This design was run with modified .lib files in place of the original ASAP7 PDK's. Gate delays, capacitances and power were changed (see the excerpt below), so these are not the results of the original ASAP7. The PDK's .lef, .gds and wire RC files are unchanged.

===== config.mk =====
export PLATFORM = asap7
export DESIGN_NAME = store_buffer_flat
export DESIGN_NICKNAME = d
export VERILOG_FILES = /design/src/rtl/store_buffer_if.sv /design/src/rtl/store_buffer.sv /design/src/flat_wrapper.sv
export SDC_FILE = /design/constraint.sdc
export NUM_CORES = 1
export LEC_CHECK = 0
export BC_NLDM_LIB_FILES = /design/modified/asap7sc7p5t_AO_RVT_FF_nldm_211120.lib /design/modified/asap7sc7p5t_INVBUF_RVT_FF_nldm_220122.lib /design/modified/asap7sc7p5t_OA_RVT_FF_nldm_211120.lib /design/modified/asap7sc7p5t_SIMPLE_RVT_FF_nldm_211120.lib /design/modified/asap7sc7p5t_SEQ_RVT_FF_nldm_220123.lib
export BUFFER_PORTS_ARGS = -buffer_cell BUFx2_ASAP7_75t_R
export CAP_MARGIN = 20
export CORE_UTILIZATION = 50
export CORNER = BC
export DETAILED_ROUTE_END_ITERATION = 8
export HOLD_SLACK_MARGIN = 10.0
export PLACE_DENSITY = 0.82
export SYNTH_ARGS = -nofsm -noshare
export SYNTH_HDL_FRONTEND = slang
export SYNTH_SLANG_ARGS = --single-unit

===== constraint.sdc =====
# times in ps, capacitances in fF
create_clock -name clk -period 190 [get_ports clk]
set_input_delay 19 -clock clk [delete_from_list [all_inputs] [get_ports clk]]
set_output_delay 19 -clock clk [all_outputs]
set_load 2 [all_outputs]

===== src/rtl/store_buffer_if.sv =====
// store_buffer_if: core store/load port and memory drain port of the store buffer.
// master = the store buffer itself, slave = the core/memory side around it.
interface store_buffer_if #(
    parameter int AW = 32,
    parameter int DW = 32
);
    logic          st_valid;
    logic [AW-1:0] st_addr;
    logic [DW-1:0] st_data;
    logic          stall;
    logic [AW-1:0] ld_addr;
    logic          ld_hit;
    logic [DW-1:0] ld_data;
    logic          mem_valid;
    logic          mem_ready;
    logic [AW-1:0] mem_addr;
    logic [DW-1:0] mem_wdata;
    modport master (
        input  st_valid, st_addr, st_data, ld_addr, mem_ready,
        output stall, ld_hit, ld_data, mem_valid, mem_addr, mem_wdata
    );
    modport slave (
        output st_valid, st_addr, st_data, ld_addr, mem_ready,
        input  stall, ld_hit, ld_data, mem_valid, mem_addr, mem_wdata
    );
endinterface


===== src/rtl/store_buffer.sv =====
// store_buffer: in-order FIFO of word stores drained to memory over valid/ready.
// Define STORE_BUF_FWD_EN to forward the newest buffered store data to loads.
module store_buffer #(
    parameter int DEPTH = 4,
    parameter int AW    = 32,
    parameter int DW    = 32
) (
    input  logic                     clk,
    input  logic                     reset,
    store_buffer_if.master           bus,
    output logic                     empty,
    output logic [$clog2(DEPTH):0]   count
);
    localparam int PW = $clog2(DEPTH);
    localparam int CW = PW + 1;
    logic [AW-1:0] addr_q [DEPTH];
    logic [DW-1:0] data_q [DEPTH];
    logic [PW-1:0] wr_ptr;
    logic [PW-1:0] rd_ptr;
    logic          push;
    logic          pop;
    assign bus.stall     = count == CW'(DEPTH);
    assign bus.mem_valid = count != '0;
    assign empty         = count == '0;
    assign push          = bus.st_valid && !bus.stall;
    assign pop           = bus.mem_valid && bus.mem_ready;
    assign bus.mem_addr  = bus.mem_valid ? addr_q[rd_ptr] : '0;
    assign bus.mem_wdata = bus.mem_valid ? data_q[rd_ptr] : '0;
    always_ff @(posedge clk or negedge reset) begin
        if (!reset) begin
            wr_ptr <= '0;
            rd_ptr <= '0;
            count  <= '0;
        end else begin
            if (push) wr_ptr <= wr_ptr + 1'b1;
            if (pop) rd_ptr <= rd_ptr + 1'b1;
            count <= count + CW'(push) - CW'(pop);
        end
    end
    // Entry storage needs no reset: only occupied slots are ever observed.
    always_ff @(posedge clk) begin
        if (push) begin
            addr_q[wr_ptr] <= bus.st_addr;
            data_q[wr_ptr] <= bus.st_data;
        end
    end
`ifdef STORE_BUF_FWD_EN
    logic [PW-1:0] fwd_idx;
    // Scan oldest to newest so the last match left standing is the newest store.
    always_comb begin
        bus.ld_hit  = 1'b0;
        bus.ld_data = '0;
        fwd_idx     = rd_ptr;
        for (int i = 0; i < DEPTH; i++) begin
            fwd_idx = rd_ptr + PW'(i);
            if (CW'(i) < count && addr_q[fwd_idx][AW-1:2] == bus.ld_addr[AW-1:2]) begin
                bus.ld_hit  = 1'b1;
                bus.ld_data = data_q[fwd_idx];
            end
        end
    end
`else
    assign bus.ld_hit  = 1'b0;
    assign bus.ld_data = '0;
`endif
endmodule

===== src/flat_wrapper.sv =====
// flat-port wrapper written by rule: the top's interface ports become plain ports
module store_buffer_flat 
#(
    parameter int DEPTH = 4,
    parameter int AW    = 32,
    parameter int DW    = 32
)
  (clk, reset, empty, count, bus_st_valid, bus_st_addr, bus_st_data, bus_ld_addr, bus_mem_ready, bus_stall, bus_ld_hit, bus_ld_data, bus_mem_valid, bus_mem_addr, bus_mem_wdata);
  store_buffer_if #(.AW(AW), .DW(DW)) bus_i ();
  input  logic clk;
  input  logic reset;
  output logic empty;
  output logic [$clog2(DEPTH):0] count;
  input wire logic [$bits(bus_i.st_valid)-1:0] bus_st_valid;
  input wire logic [$bits(bus_i.st_addr)-1:0] bus_st_addr;
  input wire logic [$bits(bus_i.st_data)-1:0] bus_st_data;
  input wire logic [$bits(bus_i.ld_addr)-1:0] bus_ld_addr;
  input wire logic [$bits(bus_i.mem_ready)-1:0] bus_mem_ready;
  output wire logic [$bits(bus_i.stall)-1:0] bus_stall;
  output wire logic [$bits(bus_i.ld_hit)-1:0] bus_ld_hit;
  output wire logic [$bits(bus_i.ld_data)-1:0] bus_ld_data;
  output wire logic [$bits(bus_i.mem_valid)-1:0] bus_mem_valid;
  output wire logic [$bits(bus_i.mem_addr)-1:0] bus_mem_addr;
  output wire logic [$bits(bus_i.mem_wdata)-1:0] bus_mem_wdata;
  assign bus_i.st_valid = bus_st_valid;
  assign bus_i.st_addr = bus_st_addr;
  assign bus_i.st_data = bus_st_data;
  assign bus_i.ld_addr = bus_ld_addr;
  assign bus_i.mem_ready = bus_mem_ready;
  assign bus_stall = bus_i.stall;
  assign bus_ld_hit = bus_i.ld_hit;
  assign bus_ld_data = bus_i.ld_data;
  assign bus_mem_valid = bus_i.mem_valid;
  assign bus_mem_addr = bus_i.mem_addr;
  assign bus_mem_wdata = bus_i.mem_wdata;
  store_buffer #(.DEPTH(DEPTH), .AW(AW), .DW(DW)) u_core (.clk(clk), .reset(reset), .bus(bus_i), .empty(empty), .count(count));
endmodule

===== asap7_excerpts/config.mk =====
# From asap7/config.mk (excerpt)
# The design's config.mk overrides what is set with ?=.
export DONT_USE_CELLS          = *x1p*_ASAP7* *xp*_ASAP7*
export DONT_USE_CELLS          += SDF* ICG*
export IO_PLACER_H             ?= M4
export IO_PLACER_V             ?= M5
export PLACE_DENSITY ?= 0.60
export MIN_ROUTING_LAYER       ?= M2
export MIN_CLK_ROUTING_LAYER   ?= M4
export MAX_ROUTING_LAYER       ?= M7

===== asap7_excerpts/tech.lef =====
# From asap7/lef/asap7_tech_1x_201209.lef (excerpt)
LAYER M2
  TYPE ROUTING ;
  DIRECTION HORIZONTAL ;
  WIDTH 0.018 ;
  PITCH 0.045 0.036 ;
END M2
LAYER M3
  TYPE ROUTING ;
  DIRECTION VERTICAL ;
  PITCH 0.036 ;
  WIDTH 0.018 ;
END M3
LAYER M4
  TYPE ROUTING ;
  DIRECTION HORIZONTAL ;
  PITCH 0.048 ;
  WIDTH 0.024 ;
END M4
LAYER M5
  TYPE ROUTING ;
  DIRECTION VERTICAL ;
  PITCH 0.048 ;
  WIDTH 0.024 ;
END M5
LAYER M6
  TYPE ROUTING ;
  DIRECTION HORIZONTAL ;
  PITCH 0.064 ;
  WIDTH 0.032 ;
END M6
LAYER M7
  TYPE ROUTING ;
  DIRECTION VERTICAL ;
  PITCH 0.064 ;
  WIDTH 0.032 ;
  TYPE ROUTING ;
  DIRECTION VERTICAL ;
END M7
# From asap7/lef/asap7sc7p5t_28_R_1x_220121a.lef (excerpt)
SITE asap7sc7p5t
  CLASS CORE ;
  SIZE 0.054 BY 0.270 ;
END asap7sc7p5t

===== asap7_excerpts/setRC.tcl =====
# From asap7/setRC.tcl (excerpt)
# kohm/um and fF/um, for estimates until the routed wires are extracted.
set_layer_rc -layer M2 -resistance 4.62311E-02 -capacitance 1.84542E-01
set_layer_rc -layer M3 -resistance 3.63251E-02 -capacitance 1.53955E-01
set_layer_rc -layer M4 -resistance 2.03083E-02 -capacitance 1.89434E-01
set_layer_rc -layer M5 -resistance 1.93005E-02 -capacitance 1.71593E-01
set_layer_rc -layer M6 -resistance 1.18619E-02 -capacitance 1.76146E-01
set_layer_rc -layer M7 -resistance 1.25311E-02 -capacitance 1.47030E-01
set_wire_rc -signal -resistance 3.23151E-02 -capacitance 1.73323E-01
set_wire_rc -clock -resistance 5.13971E-02 -capacitance 1.44549E-01

===== asap7_excerpts/modified/cells.lib =====
/* Modified .lib (not the original ASAP7 values) */
/* Excerpt of the modified library that the flow read. Cells: for some kinds of gate, the type with
   the most total area after synthesis of the first run. It also covers part of the worst setup path
   after layout of the first run. Some of that path's arcs have their delay table, with only the
   index points near the path's slews and loads. Of an arc's conditions, only those that set its
   delay on the path are kept. Further tables are examples, with their first few index points only.
   All files have the units and conditions of the first. Other cells, attributes and tables are
   omitted. */
/* /design/modified/asap7sc7p5t_AO_RVT_FF_nldm_211120.lib (modified) */
library (asap7sc7p5t_AO_RVT_FF_nldm_211120) {
  delay_model : table_lookup;
  capacitive_load_unit (1,ff);
  leakage_power_unit : "1pW";
  time_unit : "1ps";
  voltage_unit : "1V";
  nom_voltage : 0.77;
  lu_table_template (delay_template_7x7_x1) {
    variable_1 : input_net_transition;
    variable_2 : total_output_net_capacitance;
  }
  power_lut_template (power_template_7x7_x1) {
    variable_1 : input_transition_time;
    variable_2 : total_output_net_capacitance;
  }
  cell (AO21x1_ASAP7_75t_R) {
    area : 0.08748;
    leakage_power () {
      value : 98.4181;
    }
    pin (Y) {
      direction : output;
      function : "(A1 * A2) + (B)";
      timing () {
        related_pin : "A1";
        timing_sense : positive_unate;
        timing_type : combinational;
        cell_rise (delay_template_7x7_x1) {
          index_1 ("5, 10");
          index_2 ("0.72, 1.44, 2.88");
          values ( \
            "8.98301, 10.6402, 13.6084", \
            "9.62264, 11.2825, 14.2468" \
          );
        }
      }
      internal_power () {
        related_pin : "B";
        when : "(!A1 * !A2)";
        rise_power (power_template_7x7_x1) {
          index_1 ("5, 10, 20");
          index_2 ("0.72, 1.44");
          values ( \
            "0.0710009, 0.0743411", \
            "0.0675917, 0.0703403", \
            "0.0655956, 0.0680871" \
          );
        }
      }
    }
    pin (A1) {
      direction : input;
      capacitance : 0.731609;
    }
    pin (A2) {
      direction : input;
      capacitance : 0.748324;
    }
    pin (B) {
      direction : input;
      capacitance : 0.748666;
    }
  }
}
/* /design/modified/asap7sc7p5t_INVBUF_RVT_FF_nldm_220122.lib (modified) */
library (asap7sc7p5t_INVBUF_RVT_FF_nldm_211120) {
  lu_table_template (delay_template_7x7_x1) {
    variable_1 : input_net_transition;
    variable_2 : total_output_net_capacitance;
  }
  cell (BUFx2_ASAP7_75t_R) {
    area : 0.0729;
    leakage_power () {
      value : 168.738;
    }
    pin (Y) {
      direction : output;
      function : "A";
    }
    pin (A) {
      direction : input;
      capacitance : 0.663598;
    }
  }
  cell (BUFx3_ASAP7_75t_R) {
    area : 0.08748;
    pin (Y) {
      direction : output;
      function : "A";
      timing () {
        related_pin : "A";
        timing_sense : positive_unate;
        timing_type : combinational;
        cell_fall (delay_template_7x7_x1) {
          index_1 ("5, 10, 20");
          index_2 ("2.88, 5.76");
          values ( \
            "13.2343, 15.842", \
            "14.7848, 17.386", \
            "17.742, 20.3482" \
          );
        }
      }
    }
    pin (A) {
      direction : input;
      capacitance : 0.79754;
    }
  }
  cell (INVx1_ASAP7_75t_R) {
    area : 0.04374;
    leakage_power () {
      value : 71.4295;
    }
    pin (Y) {
      direction : output;
      function : "!A";
      timing () {
        related_pin : "A";
        timing_sense : negative_unate;
        timing_type : combinational;
        cell_rise (delay_template_7x7_x1) {
          index_1 ("5, 10, 20");
          index_2 ("0.72, 1.44, 2.88");
          values ( \
            "4.73622, 6.5371, 10.0635", \
            "6.08402, 8.07062, 11.5811", \
            "7.99143, 10.6302, 14.7884" \
          );
        }
      }
    }
    pin (A) {
      direction : input;
      capacitance : 0.799948;
    }
  }
}
/* /design/modified/asap7sc7p5t_OA_RVT_FF_nldm_211120.lib (modified) */
library (asap7sc7p5t_OA_RVT_FF_nldm_211120) {
  lu_table_template (delay_template_7x7_x1) {
    variable_1 : input_net_transition;
    variable_2 : total_output_net_capacitance;
  }
  cell (OA211x2_ASAP7_75t_R) {
    area : 0.11664;
    leakage_power () {
      value : 219.74;
    }
    pin (Y) {
      direction : output;
      function : "(A1 * B * C) + (A2 * B * C)";
      timing () {
        related_pin : "C";
        timing_sense : positive_unate;
        timing_type : combinational;
        when : "(A1 * A2 * B)";
        cell_fall (delay_template_7x7_x1) {
          index_1 ("80, 160, 320");
          index_2 ("1.44, 2.88, 5.76");
          values ( \
            "31.6851, 33.6144, 36.5873", \
            "42.5389, 44.6614, 47.9051", \
            "58.7479, 61.1359, 64.7987" \
          );
        }
      }
    }
    pin (A1) {
      direction : input;
      capacitance : 0.589871;
    }
    pin (A2) {
      direction : input;
      capacitance : 0.621757;
    }
    pin (B) {
      direction : input;
      capacitance : 0.476349;
    }
    pin (C) {
      direction : input;
      capacitance : 0.487514;
    }
  }
  cell (OA21x2_ASAP7_75t_R) {
    area : 0.10206;
    pin (Y) {
      direction : output;
      function : "(A1 * B) + (A2 * B)";
      timing () {
        related_pin : "A1";
        timing_sense : positive_unate;
        timing_type : combinational;
        cell_fall (delay_template_7x7_x1) {
          index_1 ("5, 10");
          index_2 ("1.44, 2.88");
          values ( \
            "10.5331, 12.0741", \
            "11.1945, 12.7324" \
          );
        }
      }
    }
    pin (A1) {
      direction : input;
      capacitance : 0.674009;
    }
    pin (A2) {
      direction : input;
      capacitance : 0.706854;
    }
    pin (B) {
      direction : input;
      capacitance : 0.69359;
    }
  }
}
/* /design/modified/asap7sc7p5t_SIMPLE_RVT_FF_nldm_211120.lib (modified) */
library (asap7sc7p5t_SIMPLE_RVT_FF_nldm_250407) {
  lu_table_template (delay_template_7x7) {
    variable_1 : input_net_transition;
    variable_2 : total_output_net_capacitance;
  }
  power_lut_template (power_template_7x7) {
    variable_1 : input_transition_time;
    variable_2 : total_output_net_capacitance;
  }
  cell (AND2x2_ASAP7_75t_R) {
    area : 0.08748;
    cell_leakage_power : 125.204;
    leakage_power () {
      value : 125.204;
    }
    pin (Y) {
      direction : output;
      function : "(A * B)";
      timing () {
        related_pin : "A";
        timing_sense : positive_unate;
        timing_type : combinational;
        cell_rise (delay_template_7x7) {
          index_1 ("5, 10");
          index_2 ("1.44, 2.88");
          values ( \
            "16.7122, 19.5738", \
            "17.8277, 20.6866" \
          );
        }
      }
    }
    pin (A) {
      direction : input;
      capacitance : 0.593803;
    }
    pin (B) {
      direction : input;
      capacitance : 0.605862;
    }
  }
  cell (FAx1_ASAP7_75t_R) {
    area : 0.20412;
    cell_leakage_power : 309.766;
    leakage_power () {
      value : 309.766;
    }
    pin (CON) {
      direction : output;
      function : "(!A * !B) + (!A * !CI) + (!B * !CI)";
      timing () {
        related_pin : "A";
        timing_sense : negative_unate;
        timing_type : combinational;
        cell_rise (delay_template_7x7) {
          index_1 ("5, 10");
          index_2 ("0.72, 1.44");
          values ( \
            "9.12997, 11.5869", \
            "10.0103, 12.4755" \
          );
        }
      }
    }
    pin (SN) {
      direction : output;
      function : "(A * B * !CI) + (A * !B * CI) + (!A * B * CI) + (!A * !B * !CI)";
    }
    pin (A) {
      direction : input;
      capacitance : 1.96155;
    }
    pin (B) {
      direction : input;
      capacitance : 2.1523;
    }
    pin (CI) {
      direction : input;
      capacitance : 1.58524;
    }
  }
  cell (NAND2x1_ASAP7_75t_R) {
    area : 0.08748;
    cell_leakage_power : 113.916;
    leakage_power () {
      value : 113.916;
    }
    pin (Y) {
      direction : output;
      function : "(!A) + (!B)";
      timing () {
        related_pin : "A";
        timing_sense : negative_unate;
        timing_type : combinational;
        cell_rise (delay_template_7x7) {
          index_1 ("5, 10, 20");
          index_2 ("0.72, 1.44, 2.88");
          values ( \
            "7.057, 8.87905, 12.4209", \
            "8.54852, 10.3815, 13.9474", \
            "11.1878, 13.3687, 17.0752" \
          );
        }
      }
    }
    pin (A) {
      direction : input;
      capacitance : 1.34872;
    }
    pin (B) {
      direction : input;
      capacitance : 1.35069;
    }
  }
  cell (NOR2x1_ASAP7_75t_R) {
    area : 0.08748;
    cell_leakage_power : 52.2951;
    leakage_power () {
      value : 52.2951;
    }
    pin (Y) {
      direction : output;
      function : "(!A * !B)";
      timing () {
        related_pin : "A";
        timing_sense : negative_unate;
        timing_type : combinational;
        cell_rise (delay_template_7x7) {
          index_1 ("5, 10, 20");
          index_2 ("0.72, 1.44");
          values ( \
            "4.32459, 5.52863", \
            "5.10138, 6.34385", \
            "6.10214, 7.5835" \
          );
        }
      }
      internal_power () {
        related_pin : "B";
        rise_power (power_template_7x7) {
          index_1 ("5, 10, 20");
          index_2 ("0.72, 1.44, 2.88");
          values ( \
            "0.36715, 0.375634, 0.382459", \
            "0.357716, 0.364752, 0.374025", \
            "0.356049, 0.359619, 0.365533" \
          );
        }
      }
    }
    pin (A) {
      direction : input;
      capacitance : 1.547;
    }
    pin (B) {
      direction : input;
      capacitance : 1.56795;
    }
  }
  cell (OR2x2_ASAP7_75t_R) {
    area : 0.08748;
    cell_leakage_power : 148.451;
    leakage_power () {
      value : 148.451;
    }
    pin (Y) {
      direction : output;
      function : "(A) + (B)";
      timing () {
        related_pin : "A";
        timing_sense : positive_unate;
        timing_type : combinational;
        cell_rise (delay_template_7x7) {
          index_1 ("5, 10, 20");
          index_2 ("1.44, 2.88, 5.76");
          values ( \
            "10.8556, 12.6456, 15.8012", \
            "12.0417, 13.8271, 16.9886", \
            "14.2773, 16.0626, 19.2157" \
          );
        }
      }
    }
    pin (A) {
      direction : input;
      capacitance : 0.648754;
    }
    pin (B) {
      direction : input;
      capacitance : 0.646407;
    }
  }
  cell (TIEHIx1_ASAP7_75t_R) {
    area : 0.04374;
    cell_leakage_power : 1.74699;
    leakage_power () {
      value : 1.74699;
    }
    pin (H) {
      direction : output;
      function : "1";
    }
  }
  cell (XNOR2x2_ASAP7_75t_R) {
    area : 0.16038;
    cell_leakage_power : 310.274;
    leakage_power () {
      value : 310.274;
    }
    pin (Y) {
      direction : output;
      function : "(A * B) + (!A * !B)";
      timing () {
        related_pin : "A";
        timing_sense : non_unate;
        timing_type : combinational;
        cell_rise (delay_template_7x7) {
          index_1 ("5, 10, 20");
          index_2 ("1.44, 2.88");
          values ( \
            "14.1, 15.6418", \
            "14.8857, 16.4312", \
            "16.2608, 17.8043" \
          );
        }
      }
    }
    pin (A) {
      direction : input;
      capacitance : 1.19046;
    }
    pin (B) {
      direction : input;
      capacitance : 1.11577;
    }
  }
}
/* /design/modified/asap7sc7p5t_SEQ_RVT_FF_nldm_220123.lib (modified) */
library (asap7sc7p5t_SEQ_RVT_FF_nldm_220123) {
  lu_table_template (delay_template_7x7) {
    variable_1 : input_net_transition;
    variable_2 : total_output_net_capacitance;
  }
  power_lut_template (passive_power_template_7x1) {
    variable_1 : input_transition_time;
  }
  cell (DFFASRHQNx1_ASAP7_75t_R) {
    area : 0.37908;
    pin (QN) {
      direction : output;
      function : "IQN";
      timing () {
        related_pin : "CLK";
        timing_sense : non_unate;
        timing_type : rising_edge;
        cell_fall (delay_template_7x7) {
          index_1 ("10, 20, 40");
          index_2 ("0.72, 1.44, 2.88");
          values ( \
            "32.3464, 35.6812, 41.0503", \
            "34.7283, 38.0578, 43.4342", \
            "38.2559, 41.5826, 46.9512" \
          );
        }
      }
    }
    pin (CLK) {
      direction : input;
      capacitance : 0.674224;
    }
    pin (D) {
      direction : input;
      capacitance : 0.835395;
    }
    pin (RESETN) {
      direction : input;
      capacitance : 1.0759;
    }
    pin (SETN) {
      direction : input;
      capacitance : 1.56038;
    }
    ff (IQN,IQNN) {
      clear : "!SETN";
      clocked_on : "CLK";
      next_state : "!D";
      preset : "!RESETN";
    }
  }
  cell (DFFHQNx1_ASAP7_75t_R) {
    area : 0.2916;
    leakage_power () {
      value : 165.768;
    }
    pin (QN) {
      direction : output;
      function : "IQN";
    }
    pin (CLK) {
      direction : input;
      capacitance : 0.699493;
      internal_power () {
        when : "(!D * !QN)";
        fall_power (passive_power_template_7x1) {
          index_1 ("5, 10");
          values ( \
            "0.547454, 0.543034" \
          );
        }
      }
    }
    pin (D) {
      direction : input;
      capacitance : 0.832609;
    }
    ff (IQN,IQNN) {
      clocked_on : "CLK";
      next_state : "!D";
    }
  }
}

(results with the modified .lib)
Word-level counts from Yosys, hierarchy flattened
Memories as Yosys holds them, arrays and structs flattened.
Cells that the tools add are included.
- RAM bits: 256
- memories: 2
- register bits: 7
- memory list (name ; depth ; width ; rd ports ; clocked after Yosys merged registers in ; wr ports ; RTL line ; text):
    u_core.addr_q ; 4 ; 32 ; 1 ; 0 ; 1 ; store_buffer.sv:16 ; logic [AW-1:0] addr_q [DEPTH];
    u_core.data_q ; 4 ; 32 ; 1 ; 0 ; 1 ; store_buffer.sv:17 ; logic [DW-1:0] data_q [DEPTH];
- muxes and demuxes: 4
- equality and inequality tests: 1
- add/subtract/negate cells: 4
- reductions and logical operators: 5
- operators by type and width (kind ; count):
    32-bit two-way mux ; 2
    2-bit by 1-bit adder with 2-bit output, second input constant ; 2
    3-bit by 1-bit adder with 3-bit output ; 1
    3-bit equality test, second input constant ; 1
    3-bit zero test ; 1
    3-bit nonzero test ; 1
    3-bit by 1-bit subtractor with 3-bit output ; 1
    1-bit logical AND ; 2
    1-bit two-way mux ; 2
    1-bit zero test ; 1

Depth between registers and ports, before layout
Gate-level depths: netlist of the first run.
- depth in word-level cells: 5
- depth in mapped cells: 8
- gate-level depth less buffers: 7

Worst setup path after synthesis of the first run
No wires, ideal clock.
- kind: register to register
- start point: reg u_core.count[1]
- end point: reg u_core.count[2]
- clock period less this slack: 182.9 ps
- data arrival time: 170.6 ps
- slack: 7.1 ps
- cell stages (with the launch flop): 8
- setup time: 12.3 ps
- cells stage by stage: DFFASRHQNx1 AND2x2 NAND2x1 AND3x1 INVx1 FAx1 XNOR2x2 XNOR2x2
- longest elaborated chain between the ends: 5
- ends and longest elaborated chain (item ; RTL line ; text):
    from (decl) ; store_buffer.sv:12 ; output logic [$clog2(DEPTH):0] count
    from (signal assigned) ; store_buffer.sv:37 ; count <= count + CW'(push) - CW'(pop);
    3-bit equality test ; store_buffer.sv:22 ; assign bus.stall = count == CW'(DEPTH);
    1-bit zero test ; store_buffer.sv:25 ; assign push = bus.st_valid && !bus.stall;
    1-bit logical AND ; store_buffer.sv:25 ;
    3-bit by 1-bit adder with 3-bit output ; store_buffer.sv:37 ;
    3-bit by 1-bit subtractor with 3-bit output (*) ; store_buffer.sv:37 ;
Mark *: on every way between the ends. The rest lies on a longest branch, timed or not.
A chain may end at the register's enable or synchronous reset.

Worst setup path in the final report of the first run
- start point: reg u_core.rd_ptr[1]
- end point: out bus_mem_wdata[12]
- longest elaborated chain between the ends: 2
- ends and longest elaborated chain (item ; RTL line ; text):
    from (decl) ; store_buffer.sv:19 ; logic [PW-1:0] rd_ptr;
    from (signal assigned) ; store_buffer.sv:36 ; if (pop) rd_ptr <= rd_ptr + 1'b1;
    memory read 4 x 32 bit ; - ;
    32-bit two-way mux ; store_buffer.sv:28 ; assign bus.mem_wdata = bus.mem_valid ? data_q[rd_ptr] : '0;
    to (decl) ; flat_wrapper.sv:24 ; output wire logic [$bits(bus_i.mem_wdata)-1:0] bus_mem_wdata;
No other way between the ends.

Use of the excerpt's cells after synthesis of the first run
- cells by type (cell type ; count ; area of all instances (um^2)):
    DFFHQNx1 ; 256 ; 74.650
    NOR2x1 ; 192 ; 16.796
    AO21x1 ; 188 ; 16.446
    OA211x2 ; 132 ; 15.396
    NAND2x1 ; 129 ; 11.285
    OA21x2 ; 67 ; 6.838
    INVx1 ; 139 ; 6.080
    BUFx2 ; 82 ; 5.978
    BUFx3 ; 36 ; 3.149
    DFFASRHQNx1 ; 7 ; 2.654
    XNOR2x2 ; 6 ; 0.962
    AND2x2 ; 3 ; 0.262
    OR2x2 ; 3 ; 0.262
    FAx1 ; 1 ; 0.204
    TIEHIx1 ; 1 ; 0.044
    types not in the excerpt (13) ; 169 ; 20.164
    all cells ; 1411 ; 181.171

Slew, load and delay along the final worst setup path of the first run
With extracted wires. A load is pins plus wire; the timer also models wire resistance, so a delay can differ from the table's value at that load.
- kind: register to output
- clock arrival at the launching flip-flop: 75.4 ps
- arc by arc (cell type ; arc ; edges ; input wire delay (ps) ; input slew (ps) ; output load (fF) ; cell delay (ps)):
    DFFASRHQNx1 ; CLK to QN ; rise to fall ; 0.0 ; 13.8 ; 1.66 ; 37.4
    BUFx3 ; A to Y ; fall to fall ; 0.1 ; 17.4 ; 3.13 ; 17.1
    BUFx24 ; A to Y ; fall to fall ; 0.3 ; 8.7 ; 50.18 ; 20.4
    OA211x2 ; C to Y ; fall to fall ; 29.1 ; 92.4 ; 0.71 ; 32.4
    OA21x2 ; A1 to Y ; fall to fall ; 0.1 ; 7.2 ; 2.52 ; 11.8
    BUFx6f ; A to Y ; fall to fall ; 0.5 ; 7.2 ; 2.13 ; 11.5
- data arrival time: 236.1 ps
- data required time: 171.0 ps
- slack: -65.1 ps

(results with the modified .lib)
==> reports/metrics.yaml, run 1 <==
pwr:
  power_density_nw_per_um2: 59760
  power_leakage_nw: 224.8
  irDropWorstVdd_mv: 14.94
  p_clk_share_pct: 12.3
  power.total_w: 0.01421
  switchingPower_w: 0.006339
  intPower_w: 0.007875
  swShare_pct: 44.60
  pwr-share-seq_pct: 29.9
  combPwrFrac_pct: 57.8
setup_path:
  crit_family: "buffers and inverters"
  cp_max_fo: 65
  cp_cell_sequence: "BUFx3, BUFx24, OA211x2, OA21x2, BUFx6f"
  end_kind: "output pin"
  startpoint_type: "register"
  path_buf_inv: 3
  required_ps: 171
  max_stage_delay_ps: 37
  slowest_stage: "DFFASRHQNx1"
  arrival_ps: 236
  critPathKind: "reg -> out"
cts:
  cts_made_buffers: 31
  clockBufferDepth: 3
  cts-root-buf: "BUFx4"
  path_clk_slew_ps: 14
  cts_tree: "built"
  clock_latency_ps: 75
  cts_htree_levels: 1
  cts.sink_count: 263
placed_design:
  dp_hpwl_mm: 2.226
  io_buffers: 137
  place_inst: 1631
  gp_congestion: 0.5360
routing:
  drtIter0Drc: 289
  avgRoutedWirePerCell_um: 2.152
  m2_length_mm: 1.467
  drtAntennaViolNets: 0
  firstDrtPassIters: 4
  route.vias.total: 14340
  drt-total-wl_mm: 4.454
  wl_m4_um: 555
  via_per_inst: 6.926
  drcViolationCount: 0
  wl_m3_mm: 2.299
sta:
  worstMarginPinSlew_ps: 162.2
  fin_skew_ps: 6.060
  min_period_ps: 255.1
  layout_setup_ws_ps: -65.11
  hold_slack_ps: 12.99
  setup_tns_ps: -3544
  max_freq_ghz: 3.920
  fin_crit_sh_pct: 134.3
  rsz0062_at_grt: "yes"
  maxSlewViolCount: 0
  slew_headroom_pct: 49.30
  final-setup-viol-count: 71
  hold_violations: 0
cells_and_area:
  nFillCells: 1402
  register_area_um2: 77.30
  nets: 2007
  syn_to_final_growth_pct: 31.28
  final_cells: 2070
  multiInputGateArea_um2: 85.75
  post-route-util_pct: 66.21
  n_antenna_cell: 0
  drive_above_1_share_pct: 48.81
floorplanning:
  core_um2: 359.3
  die_height_um: 21.04
  placementRows: 70
  io_pins: 203
  die_area_um2: 442.5
  initial_utilization_pct: 50.43
  die_width_um: 21.04
yosys:
  syn_area_um2: 181.2
  ys_warn_count: 1
  synthCells: 1411
  ys_seq_area_share_pct: 42.67
  syn_area_per_cell_um2: 0.1284
  synth-seq-cells: 263
  ys_types: 28
outcome:
  outcome: "complete, but fails checks"
  violations: "setup timing"
global_route:
  grt_pass1_vias: 13700
  grt.total_usage_pct: 11.90
  grt.overflow.total: 0
  grt_start_max_net_pins: 66
  grt_pass1_wl_mm: 6.826
flow_run:
  drv_cap: 0
worst_hold_path:
  min_path_type: "in -> async"
## layer usage
| metal | vias up | GRT usage, % | part of all wire (%) |
|---|---|---|---|
| M7 | - | 0 | 0 |
| M6 | 0 | 0 | 0 |
| M5 | 0 | 2.469 | 2.9 |
| M4 | 147 | 3.280 | 12 |
| M3 | 1077 | 26.38 | 52 |
| M2 | 7540 | 25.29 | 33 |
| M1 | 5573 | - | - |
## worst paths after layout
kind | startpoint | to | slack, ps | cells after the start
max reg2reg | u_core.count[2]$_DFF_PN0_ | u_core.addr_q[1][4]$_DFFE_PP_ | -2 | 6
max in group asynchronous | reset | u_core.rd_ptr[1]$_DFFE_PN0P_ | 162 | 7
min reg2reg | u_core.data_q[2][31]$_DFFE_PP_ | u_core.data_q[2][31]$_DFFE_PP_ | 37 | 2
min in group clk | bus_st_addr[30] | u_core.addr_q[2][30]$_DFFE_PP_ | 15 | 7
min | reset | u_core.wr_ptr[0]$_DFFE_PN0P_ | 13 | 7
max | u_core.rd_ptr[1]$_DFFE_PN0P_ | bus_mem_wdata[12] | -65 | 5
## through the flow
stage          area (um^2)  worst slack (ps)
2_1_floorplan        182.8             7.099
3_3_place_gp         189.8             15.06
3_5_place_dp         189.8             15.13
4_1_cts              234.4            -49.93
5_1_grt              237.8            -74.70
6_report             237.8            -65.11
## tightest hold or removal path: stages
cell and delay [ps]:
BUFx2 10, BUFx2 12, BUFx2 11, BUFx2 11
BUFx2 12, BUFx2 12, BUFx2 20
## state kept, by name (all words and copies together), names as in the netlist
signal,flops
u_core.count,3
u_core.data_q,128
u_core.wr_ptr,2
u_core.addr_q,128
u_core.rd_ptr,2
## cell type report
cell class / instances / area share (%)
tap: 140 / 1.716
timing repair buffer: 571 / 22.91
multi-input combinational: 860 / 36.05
sequential: 263 / 32.50
inverter: 139 / 2.599
clock inverter: 3 / 0.09195
clock buffer: 54 / 3.390
tie: 40 / 0.7356
## cell families (layout without fill, tap and decap cells)
logic type	count (synthesis)	after routing	synth area share, %
compound gates	517	517	29.20
xor+xnor	7	7	0.6197
fa+ha+maj	1	1	0.1127
buf+inv	286	767	11.05
flops	263	263	42.67
other cells	2	40	0.04829
simple gates	335	335	16.30
## cell usage after synthesis (all sizes together)
library cell  count  share of area (%)
OR4               1              0.056
NAND2           130                6.3
OA21             67                3.8
XOR2              1              0.089
FA                1               0.11
DFFHQN          256                 41
TIELO             1              0.024
NOR3              1              0.089
INV             139                3.4
BUF             147                7.7
NOR2            192                9.3
AO21            253                 13
OA211           132                8.5
AOI21            65                4.2
OR2               3               0.14
XNOR2             6               0.53
AND2              4               0.23
AND3              3               0.14
OR5               1              0.064
TIEHI             1              0.024
DFFASRHQN         7                1.5
## timing repair
item | CTS | global route
gates resized for setup | 205 | 59
endpoints found under the setup margin | 67 | 71
cloned | 21 | 4
pin swaps | 17 | 32
endpoints found under the hold margin | 270 | 0
hold buffers | 341 | 0
setup buffers | 14 | 5
## cell usage in the layout, fill, tap and decap left out, types with 29 or more instances in the layout
cell      instances
BUFx8            29
NAND2x1          99
DFFHQNx1        256
TIELOx1          33
OA21x2           67
OA211x2         132
AOI21x1          65
BUFx6f          103
AO21x2           65
NOR2x1          192
AO21x1          188
INVx1           135
BUFx2           414
NAND2x2          31
## power by group through the flow
| stage | sequential (W) | combinational, W | clock [W] |
|---|---|---|---|
| after floorplan | 0.00416 | 0.00555 | 0 |
| after global placement | 0.00422 | 0.00646 | 0 |
| after detailed placement | 0.00424 | 0.00651 | 0 |
| after CTS | 0.00417 | 0.00788 | 0.00175 |
| after global routing | 0.00430 | 0.00854 | 0.00182 |
| final | 0.00425 | 0.00822 | 0.00175 |
No activity file was read; power rests on OpenSTA's default activity.
==> run 2: changes to the inputs <==
REMOVE_ABC_BUFFERS = 1   (was unset)
(results with the modified .lib)
==> run 2 against run 1 <==
  * The run still ends with setup timing unresolved
  * Power shrank 3.2%
  * Setup slack gained 11 ps
  * Sequential share of layout area grew 0.36 points
  * Routed wire length shrank 5.0%
  * Non-clock buffer count grew 6
  * Cell count grew 0.19%
  * Count of clock-buffer cells in the layout shrank 3
  * Critical endpoint is now bus_mem_addr[11]
  * Largest power group unchanged
==> reports/metrics.yaml, run 2 (same netlist as run 1, synthesis figures left out) <==
routing:
  wl_m4_um: 446  # was 555 um
  drcViolationCount: 0  # unchanged
  m2_length_mm: 1.443  # was 1.467 mm
  firstDrtPassIters: 4  # unchanged
  route.vias.total: 14140  # was 14,340
  drtIter0Drc: 353  # was 289
  via_per_inst: 6.816  # was 6.926
  drtAntennaViolNets: 0  # unchanged
  wl_m3_mm: 2.198  # was 2.299 mm
  avgRoutedWirePerCell_um: 2.040  # was 2.152 um
  drt-total-wl_mm: 4.230  # was 4.454 mm
setup_path:
  rr_worst_depth: 8  # was 6
  rrSetupSlack_ps: -8  # was -2 ps
  cpMostUsedCell: "BUFx12f"
  max_stage_delay_ps: 37  # about the same
  worstSetupStartpoint: "u_core.rd_ptr[0]$_DFFE_PN0P_"  # was u_core.rd_ptr[1]$_DFFE_PN0P_
  cp-endpoint: "bus_mem_addr[11]"  # was bus_mem_wdata[12]
  r2r-start: "u_core.count[0]$_DFF_PN0_"  # was u_core.count[2]$_DFF_PN0_
  timing.rr.end: "u_core.data_q[1][29]$_DFFE_PP_"  # was u_core.addr_q[1][4]$_DFFE_PP_
  critPathKind: "reg -> out"  # unchanged
  arrival_ps: 225  # was 236 ps
  slowest_stage: "DFFASRHQNx1"  # unchanged
  end_kind: "output pin"  # unchanged
  cp_cell_sequence: "BUFx3, BUFx12f, BUFx12f, NAND2x1, OA211x2, OA21x2, BUFx2"  # was BUFx3, BUFx24, OA211x2, OA21x2, BUFx6f
  cp_max_fo: 13  # was 65
  startpoint_type: "register"  # unchanged
  required_ps: 171  # about the same
cts:
  cts.sink_count: 263  # unchanged
  clock_latency_ps: 77  # was 75 ps
  cts-root-buf: "BUFx4"  # unchanged
  cts_made_buffers: 31  # unchanged
  path_clk_slew_ps: 16  # was 14 ps
  clockBufferDepth: 3  # unchanged
  cts_tree: "built"  # unchanged
  cts_htree_levels: 1  # unchanged
sta:
  slew_headroom_pct: 45.02  # was 49.30%
  rsz0062_at_grt: "yes"  # unchanged
  layout_setup_ws_ps: -54.12  # was -65.11 ps
  final-setup-viol-count: 87  # was 71
  worstMarginPinSlew_ps: 175.9  # was 162.2 ps
  maxSlewViolCount: 0  # unchanged
  fin_crit_sh_pct: 128.5  # was 134.3%
  max_freq_ghz: 4.096  # was 3.920 GHz
  min_period_ps: 244.1  # was 255.1 ps
  fin_skew_ps: 6.625  # was 6.060 ps
  hold_violations: 0  # unchanged
global_route:
  grt.total_usage_pct: 11.05  # was 11.90%
  grt_start_max_net_pins: 66  # unchanged
  grt_pass1_wl_mm: 6.441  # was 6.826 mm
  grt.overflow.total: 0  # unchanged
  grt_pass1_vias: 13370  # was 13,700
outcome:
  violations: "setup timing"  # unchanged
  outcome: "complete, but fails checks"  # unchanged
pwr:
  power_density_nw_per_um2: 58490  # was 59,760 nW/um^2
  irDropWorstVdd_mv: 17.39  # was 14.94 mV
  power_leakage_nw: 221.8  # was 224.8 nW
floorplanning:
  initial_utilization_pct: 50.43  # unchanged
  die_area_um2: 442.5  # unchanged
  die_width_um: 21.04  # unchanged
  io_pins: 203  # unchanged
  placementRows: 70  # unchanged
  core_um2: 359.3  # unchanged
  die_height_um: 21.04  # unchanged
flow_run:
  drv_cap: 0  # unchanged
placed_design:
  dp_hpwl_mm: 2.214  # was 2.226 mm
  gp_congestion: 0.5385  # was 0.5360
  place_inst: 1632  # was 1,631
  io_buffers: 137  # unchanged
cells_and_area:
  syn_to_final_growth_pct: 29.82  # was 31.28%
  nets: 2013  # was 2,007
  post-route-util_pct: 65.47  # was 66.21%
  final_cells: 2074  # was 2,070
  top_regs: "u_core.addr_q x128, u_core.data_q x128, u_core.count x3"  # unchanged
  drive_above_1_share_pct: 47.83  # was 48.81%
  mostFrequentLayoutCell: "BUFx2"  # unchanged
  mostFrequentLayoutCells: "BUFx2 (434), DFFHQNx1 (256), NOR2x1 (192)"  # was BUFx2 (414), DFFHQNx1 (256), NOR2x1 (192)
  n_antenna_cell: 0  # unchanged
worst_hold_path:
  min_path_type: "in -> reg"  # was in -> async
-- run 2: changes by cell type in the layout (fill, tap and decap cells not counted), moves of 2 or more --
cell / previous run / this run
BUFx4: 15 / 20
BUFx2: 414 / 434
NAND2x2: 31 / 12
BUFx3: 25 / 33
NAND2x1: 99 / 118
BUFx6f: 103 / 83
BUFx12f: 24 / 18
BUFx4f: 13 / 6
BUFx16f: 1 / 3
-- run 2: cell type report --
| class | instances | area [um^2] |
|---|---|---|
| tie cells | 40 | 1.750 |
| inverters | 139 | 6.255 |
| fillers | 1483 | 124.0 |
| clock buffers | 51 | 7.465 |
| well taps | 140 | 4.082 |
| repair buffers | 577 | 53.54 |
| multi-input cells | 860 | 84.55 |
| flip-flops and latches | 263 | 77.30 |
| clock inverters | 4 | 0.2624 |
-- run 2: timing repair --
item / 4_1_cts / 5_1_grt
pin swaps: 7 / 5
setup buffers: 14 / 8
endpoints found under the hold margin: 270 / 0
gates resized for setup: 164 / 28
hold buffers: 342 / 0
setup endpoints to repair: 67 / 86
gates cloned: 11 / 12
-- run 2: through the flow --
step	cell area [um^2]	worst slack [ps]	setup TNS [ps]	hold slack [ps]	total power [W]
floorplan	168.9	-608.1	-93894	4.632	0.008528
global placement	189.9	13.14	0	25.79	0.01064
detailed placement	189.9	12.96	0	25.76	0.01073
CTS	231.2	-54.56	-3283	10.07	0.01341
global route	235.2	-63.05	-3967	10.94	0.01418
finish	235.2	-54.12	-3321	13.94	0.01376
-- run 2: worst max-delay path, delay by kind of cell (launching register included) --
kind,cells,cell delay [ps]
buf+inv,4,67
simple gates,1,12
flops,1,37
compound gates,2,22
-- run 2: how the worst min path moves through the flow --
stage	slack (ps)	cells past startpoint	endpoint	start
floorplan	5	0	u_core.count[0]$_DFF_PN0_	reset
global placement	26	1	u_core.count[2]$_DFF_PN0_	reset
detailed placement	26	1	u_core.count[1]$_DFF_PN0_	reset
CTS	10	7	u_core.addr_q[0][20]$_DFFE_PP_	bus_st_addr[20]
global route	11	7	u_core.data_q[2][0]$_DFFE_PP_	bus_st_data[0]
finish	14	7	u_core.data_q[0][15]$_DFFE_PP_	bus_st_data[15]
-- run 2: report_power, final --
part | leakage (nW) | switching (W) | internal [W]
Combinational | 165 | 0.00409 | 0.00377
Sequential | 44.6 | 0.00112 | 0.00309
Clock | 12.6 | 0.000930 | 0.000750
Total | 222 | 0.00614 | 0.00761
-- run 2: layer usage --
metal  part of all wire [%]  up-vias  global-route usage [%]
M3                       52      896                   24.57
M1                        -     5583                       -
M7                        0        -                       0
M4                       11      158                   1.925
M6                        0        0                       0
M2                       34     7499                   24.04
M5                      3.3        0                   2.775
==> run 3: changes to the inputs <==
CORE_UTILIZATION = 54   (was 50)
CTS_BUF_LIST = BUFx4_ASAP7_75t_R BUFx8_ASAP7_75t_R   (was unset)
PLACE_DENSITY = 0.87   (was 0.82)
(results with the modified .lib)
==> run 3 against run 2 <==
  * The run still ends with setup timing unresolved
  * First-iteration DRC count down 5.9%
  * Routed wire length is 2.2% lower
  * Sequential share of layout area increased by 1.1 points
  * Cell area decreased by 3.3%
  * Setup slack better by 1.3 ps
  * Clock power fell by 4%
  * Non-clock buffer count down 26
  * Highest routed layer unchanged
==> reports/metrics.yaml, run 3 (same netlist as run 1, synthesis figures left out) <==
cells_and_area:
  nFillCells: 1307  # was 1,483
  final_cell_area_um2: 227.3  # was 235.2 um^2
  n_antenna_cell: 0  # unchanged
  top_regs: "u_core.addr_q x128, u_core.data_q x128, u_core.count x3"  # unchanged
  drive_above_1_share_pct: 46.79  # was 47.83%
  mostFrequentLayoutCell: "BUFx2"  # unchanged
  syn_to_final_growth_pct: 25.48  # was 29.82%
  nets: 1989  # was 2,013
  mostFrequentLayoutCells: "BUFx2 (462), DFFHQNx1 (256), NOR2x1 (192)"  # was BUFx2 (434), DFFHQNx1 (256), NOR2x1 (192)
global_route:
  grt_start_max_net_pins: 66  # unchanged
  grt_pass1_vias: 13450  # was 13,370
  grt.total_usage_pct: 11.65  # was 11.05%
  grt_pass1_wl_mm: 6.395  # was 6.441 mm
  grt.overflow.total: 0  # unchanged
sta:
  fin_crit_sh_pct: 127.8  # was 128.5%
  maxSlewViolCount: 0  # unchanged
  fin_skew_ps: 4.906  # was 6.625 ps
  hold_slack_ps: 13.17  # was 13.94 ps
  final-setup-viol-count: 67  # was 87
  worstMarginPinSlew_ps: 142.6  # was 175.9 ps
  rsz0062_at_grt: "yes"  # unchanged
  slew_headroom_pct: 55.45  # was 45.02%
  layout_setup_ws_ps: -52.81  # was -54.12 ps
  max_freq_ghz: 4.118  # was 4.096 GHz
  min_period_ps: 242.8  # was 244.1 ps
  hold_violations: 0  # unchanged
routing:
  drtAntennaViolNets: 0  # unchanged
  firstDrtPassIters: 3  # was 4
  drtIter0Drc: 332  # was 353
  drt-total-wl_mm: 4.139  # was 4.230 mm
  wl_m3_mm: 2.176  # was 2.198 mm
  drcViolationCount: 0  # unchanged
  wl_m4_um: 448  # was 446 um
  via_per_inst: 6.954  # was 6.816
  m2_length_mm: 1.366  # was 1.443 mm
  route.vias.total: 14240  # was 14,140
  avgRoutedWirePerCell_um: 2.022  # was 2.040 um
placed_design:
  dpl_worst_slack_ps: 14.29  # was 12.96 ps
  gp_congestion: 0.5532  # was 0.5385
  io_buffers: 137  # unchanged
  placed_cell_area_um2: 189.4  # was 189.9 um^2
  dp_hpwl_mm: 2.201  # was 2.214 mm
pwr:
  intPower_w: 0.007029  # was 0.007611 W
  swShare_pct: 45.88  # was 44.67%
  irDropWorstVdd_mv: 16.26  # was 17.39 mV
  p_clk_share_pct: 12.4  # was 12.2%
  power_density_nw_per_um2: 57130  # was 58,490 nW/um^2
  pwr-share-seq_pct: 32.4  # was 30.6%
  switchingPower_w: 0.005959  # was 0.006144 W
  combPwrFrac_pct: 55.2  # was 57.2%
  power_leakage_nw: 205.4  # was 221.8 nW
cts:
  cts-root-buf: "BUFx4"  # unchanged
  clock_latency_ps: 76  # was 77 ps
  clockBufferDepth: 3  # unchanged
  cts.sink_count: 263  # unchanged
  cts_tree: "built"  # unchanged
  cts_made_buffers: 31  # unchanged
  path_clk_slew_ps: 15  # was 16 ps
  cts_htree_levels: 1  # unchanged
floorplanning:
  initial_utilization_pct: 54.87  # was 50.43%
  die_height_um: 20.32  # was 21.04 um
  die_width_um: 20.32  # was 21.04 um
  die_area_um2: 412.7  # was 442.5 um^2
  placementRows: 67  # was 70
  core_um2: 330.2  # was 359.3 um^2
  io_pins: 203  # unchanged
setup_path:
  rrSetupSlack_ps: 4  # was -8 ps
  startpoint_type: "register"  # unchanged
  end_kind: "output pin"  # unchanged
  cp_max_fo: 65  # was 13
  arrival_ps: 224  # was 225 ps
  critPathKind: "reg -> out"  # unchanged
  required_ps: 171  # about the same
worst_hold_path:
  min_path_type: "in -> reg"  # unchanged
outcome:
  outcome: "complete, but fails checks"  # unchanged
  violations: "setup timing"  # unchanged
flow_run:
  drv_cap: 0  # unchanged
-- run 3: cell types whose count changed in the layout (fill, tap and decap cells not counted), moves of 3 or more --
cell / delta
BUFx3: -3
BUFx12f: -9
BUFx10: +3
NAND2x1: +9
INVx3: +3
BUFx2: +28
INVx2: +11
BUFx4: -5
BUFx6f: -45
NAND2x2: -9
-- run 3: area by class of cell --
| class | instances | area (um^2) | area share, % |
|---|---|---|---|
| multi-input cells | 862 | 84.32 | 37.09 |
| clock buffers | 42 | 6.328 | 2.783 |
| tie cells | 40 | 1.750 | 0.7696 |
| well taps | 134 | 3.907 | 1.719 |
| clock inverters | 16 | 1.006 | 0.4425 |
| flip-flops and latches | 263 | 77.30 | 34.00 |
| inverters | 139 | 6.138 | 2.700 |
| repair buffers | 551 | 46.58 | 20.49 |
-- run 3: worst paths after layout --
kind                            depth (start not counted)                           start                              to
worst min-delay path                                    7                  bus_st_addr[8]   u_core.addr_q[2][8]$_DFFE_PP_
min in group asynchronous                               8                           reset       u_core.count[1]$_DFF_PN0_
worst min register to register                          2  u_core.data_q[2][31]$_DFFE_PP_  u_core.data_q[2][31]$_DFFE_PP_
worst max register to register                          7       u_core.count[2]$_DFF_PN0_   u_core.data_q[1][2]$_DFFE_PP_
worst max-delay path                                    4    u_core.rd_ptr[1]$_DFFE_PN0P_                bus_mem_wdata[2]
max in group asynchronous                               8                           reset    u_core.rd_ptr[0]$_DFFE_PN0P_
-- run 3: routing by layer --
layer	vias to the layer above	global-route usage, %	share of wire, %
M1	5540	-	-
M2	7563	24.03	33
M3	967	27.03	53
M4	165	2.260	11
M5	0	2.556	3.6
M6	0	0	0
M7	-	0	0
-- run 3: critical path, stage by stage, from the launching register on --
cell	delay, ps
DFFASRHQNx1	40
BUFx6f	25
OA211x2	33
OA21x2	11
BUFx2	14
-- run 3: through the flow --
step           total power (W)  TNS [ps]  std cells  util, %
6_report               0.01299     -3098       2047    68.85
5_1_grt                0.01340     -3678       2047    68.85
4_1_cts                0.01272     -2995       2033    68.02
3_5_place_dp           0.01070         0       1626    57.37
3_3_place_gp           0.01062         0       1626    57.37
2_1_floorplan         0.008528    -93894       1302        -
-- run 3: repair_timing --
item / in CTS / in global routing
setup buffers: 6 / 10
gates resized for setup: 58 / 15
hold buffers: 339 / 0
hold endpoints to repair: 270 / 0
pin swaps: 0 / 4
gates cloned: 4 / 6
endpoints found under the setup margin: 67 / 82
-- run 3: power groups by stage --
| stage | Combinational (W) | Sequential [W] | Clock (W) |
|---|---|---|---|
| 2_1_floorplan | 0.00417 | 0.00436 | 0 |
| 3_3_place_gp | 0.00640 | 0.00421 | 0 |
| 3_5_place_dp | 0.00647 | 0.00424 | 0 |
| 4_1_cts | 0.00693 | 0.00418 | 0.00161 |
| 5_1_grt | 0.00746 | 0.00426 | 0.00168 |
| 6_report | 0.00717 | 0.00421 | 0.00162 |
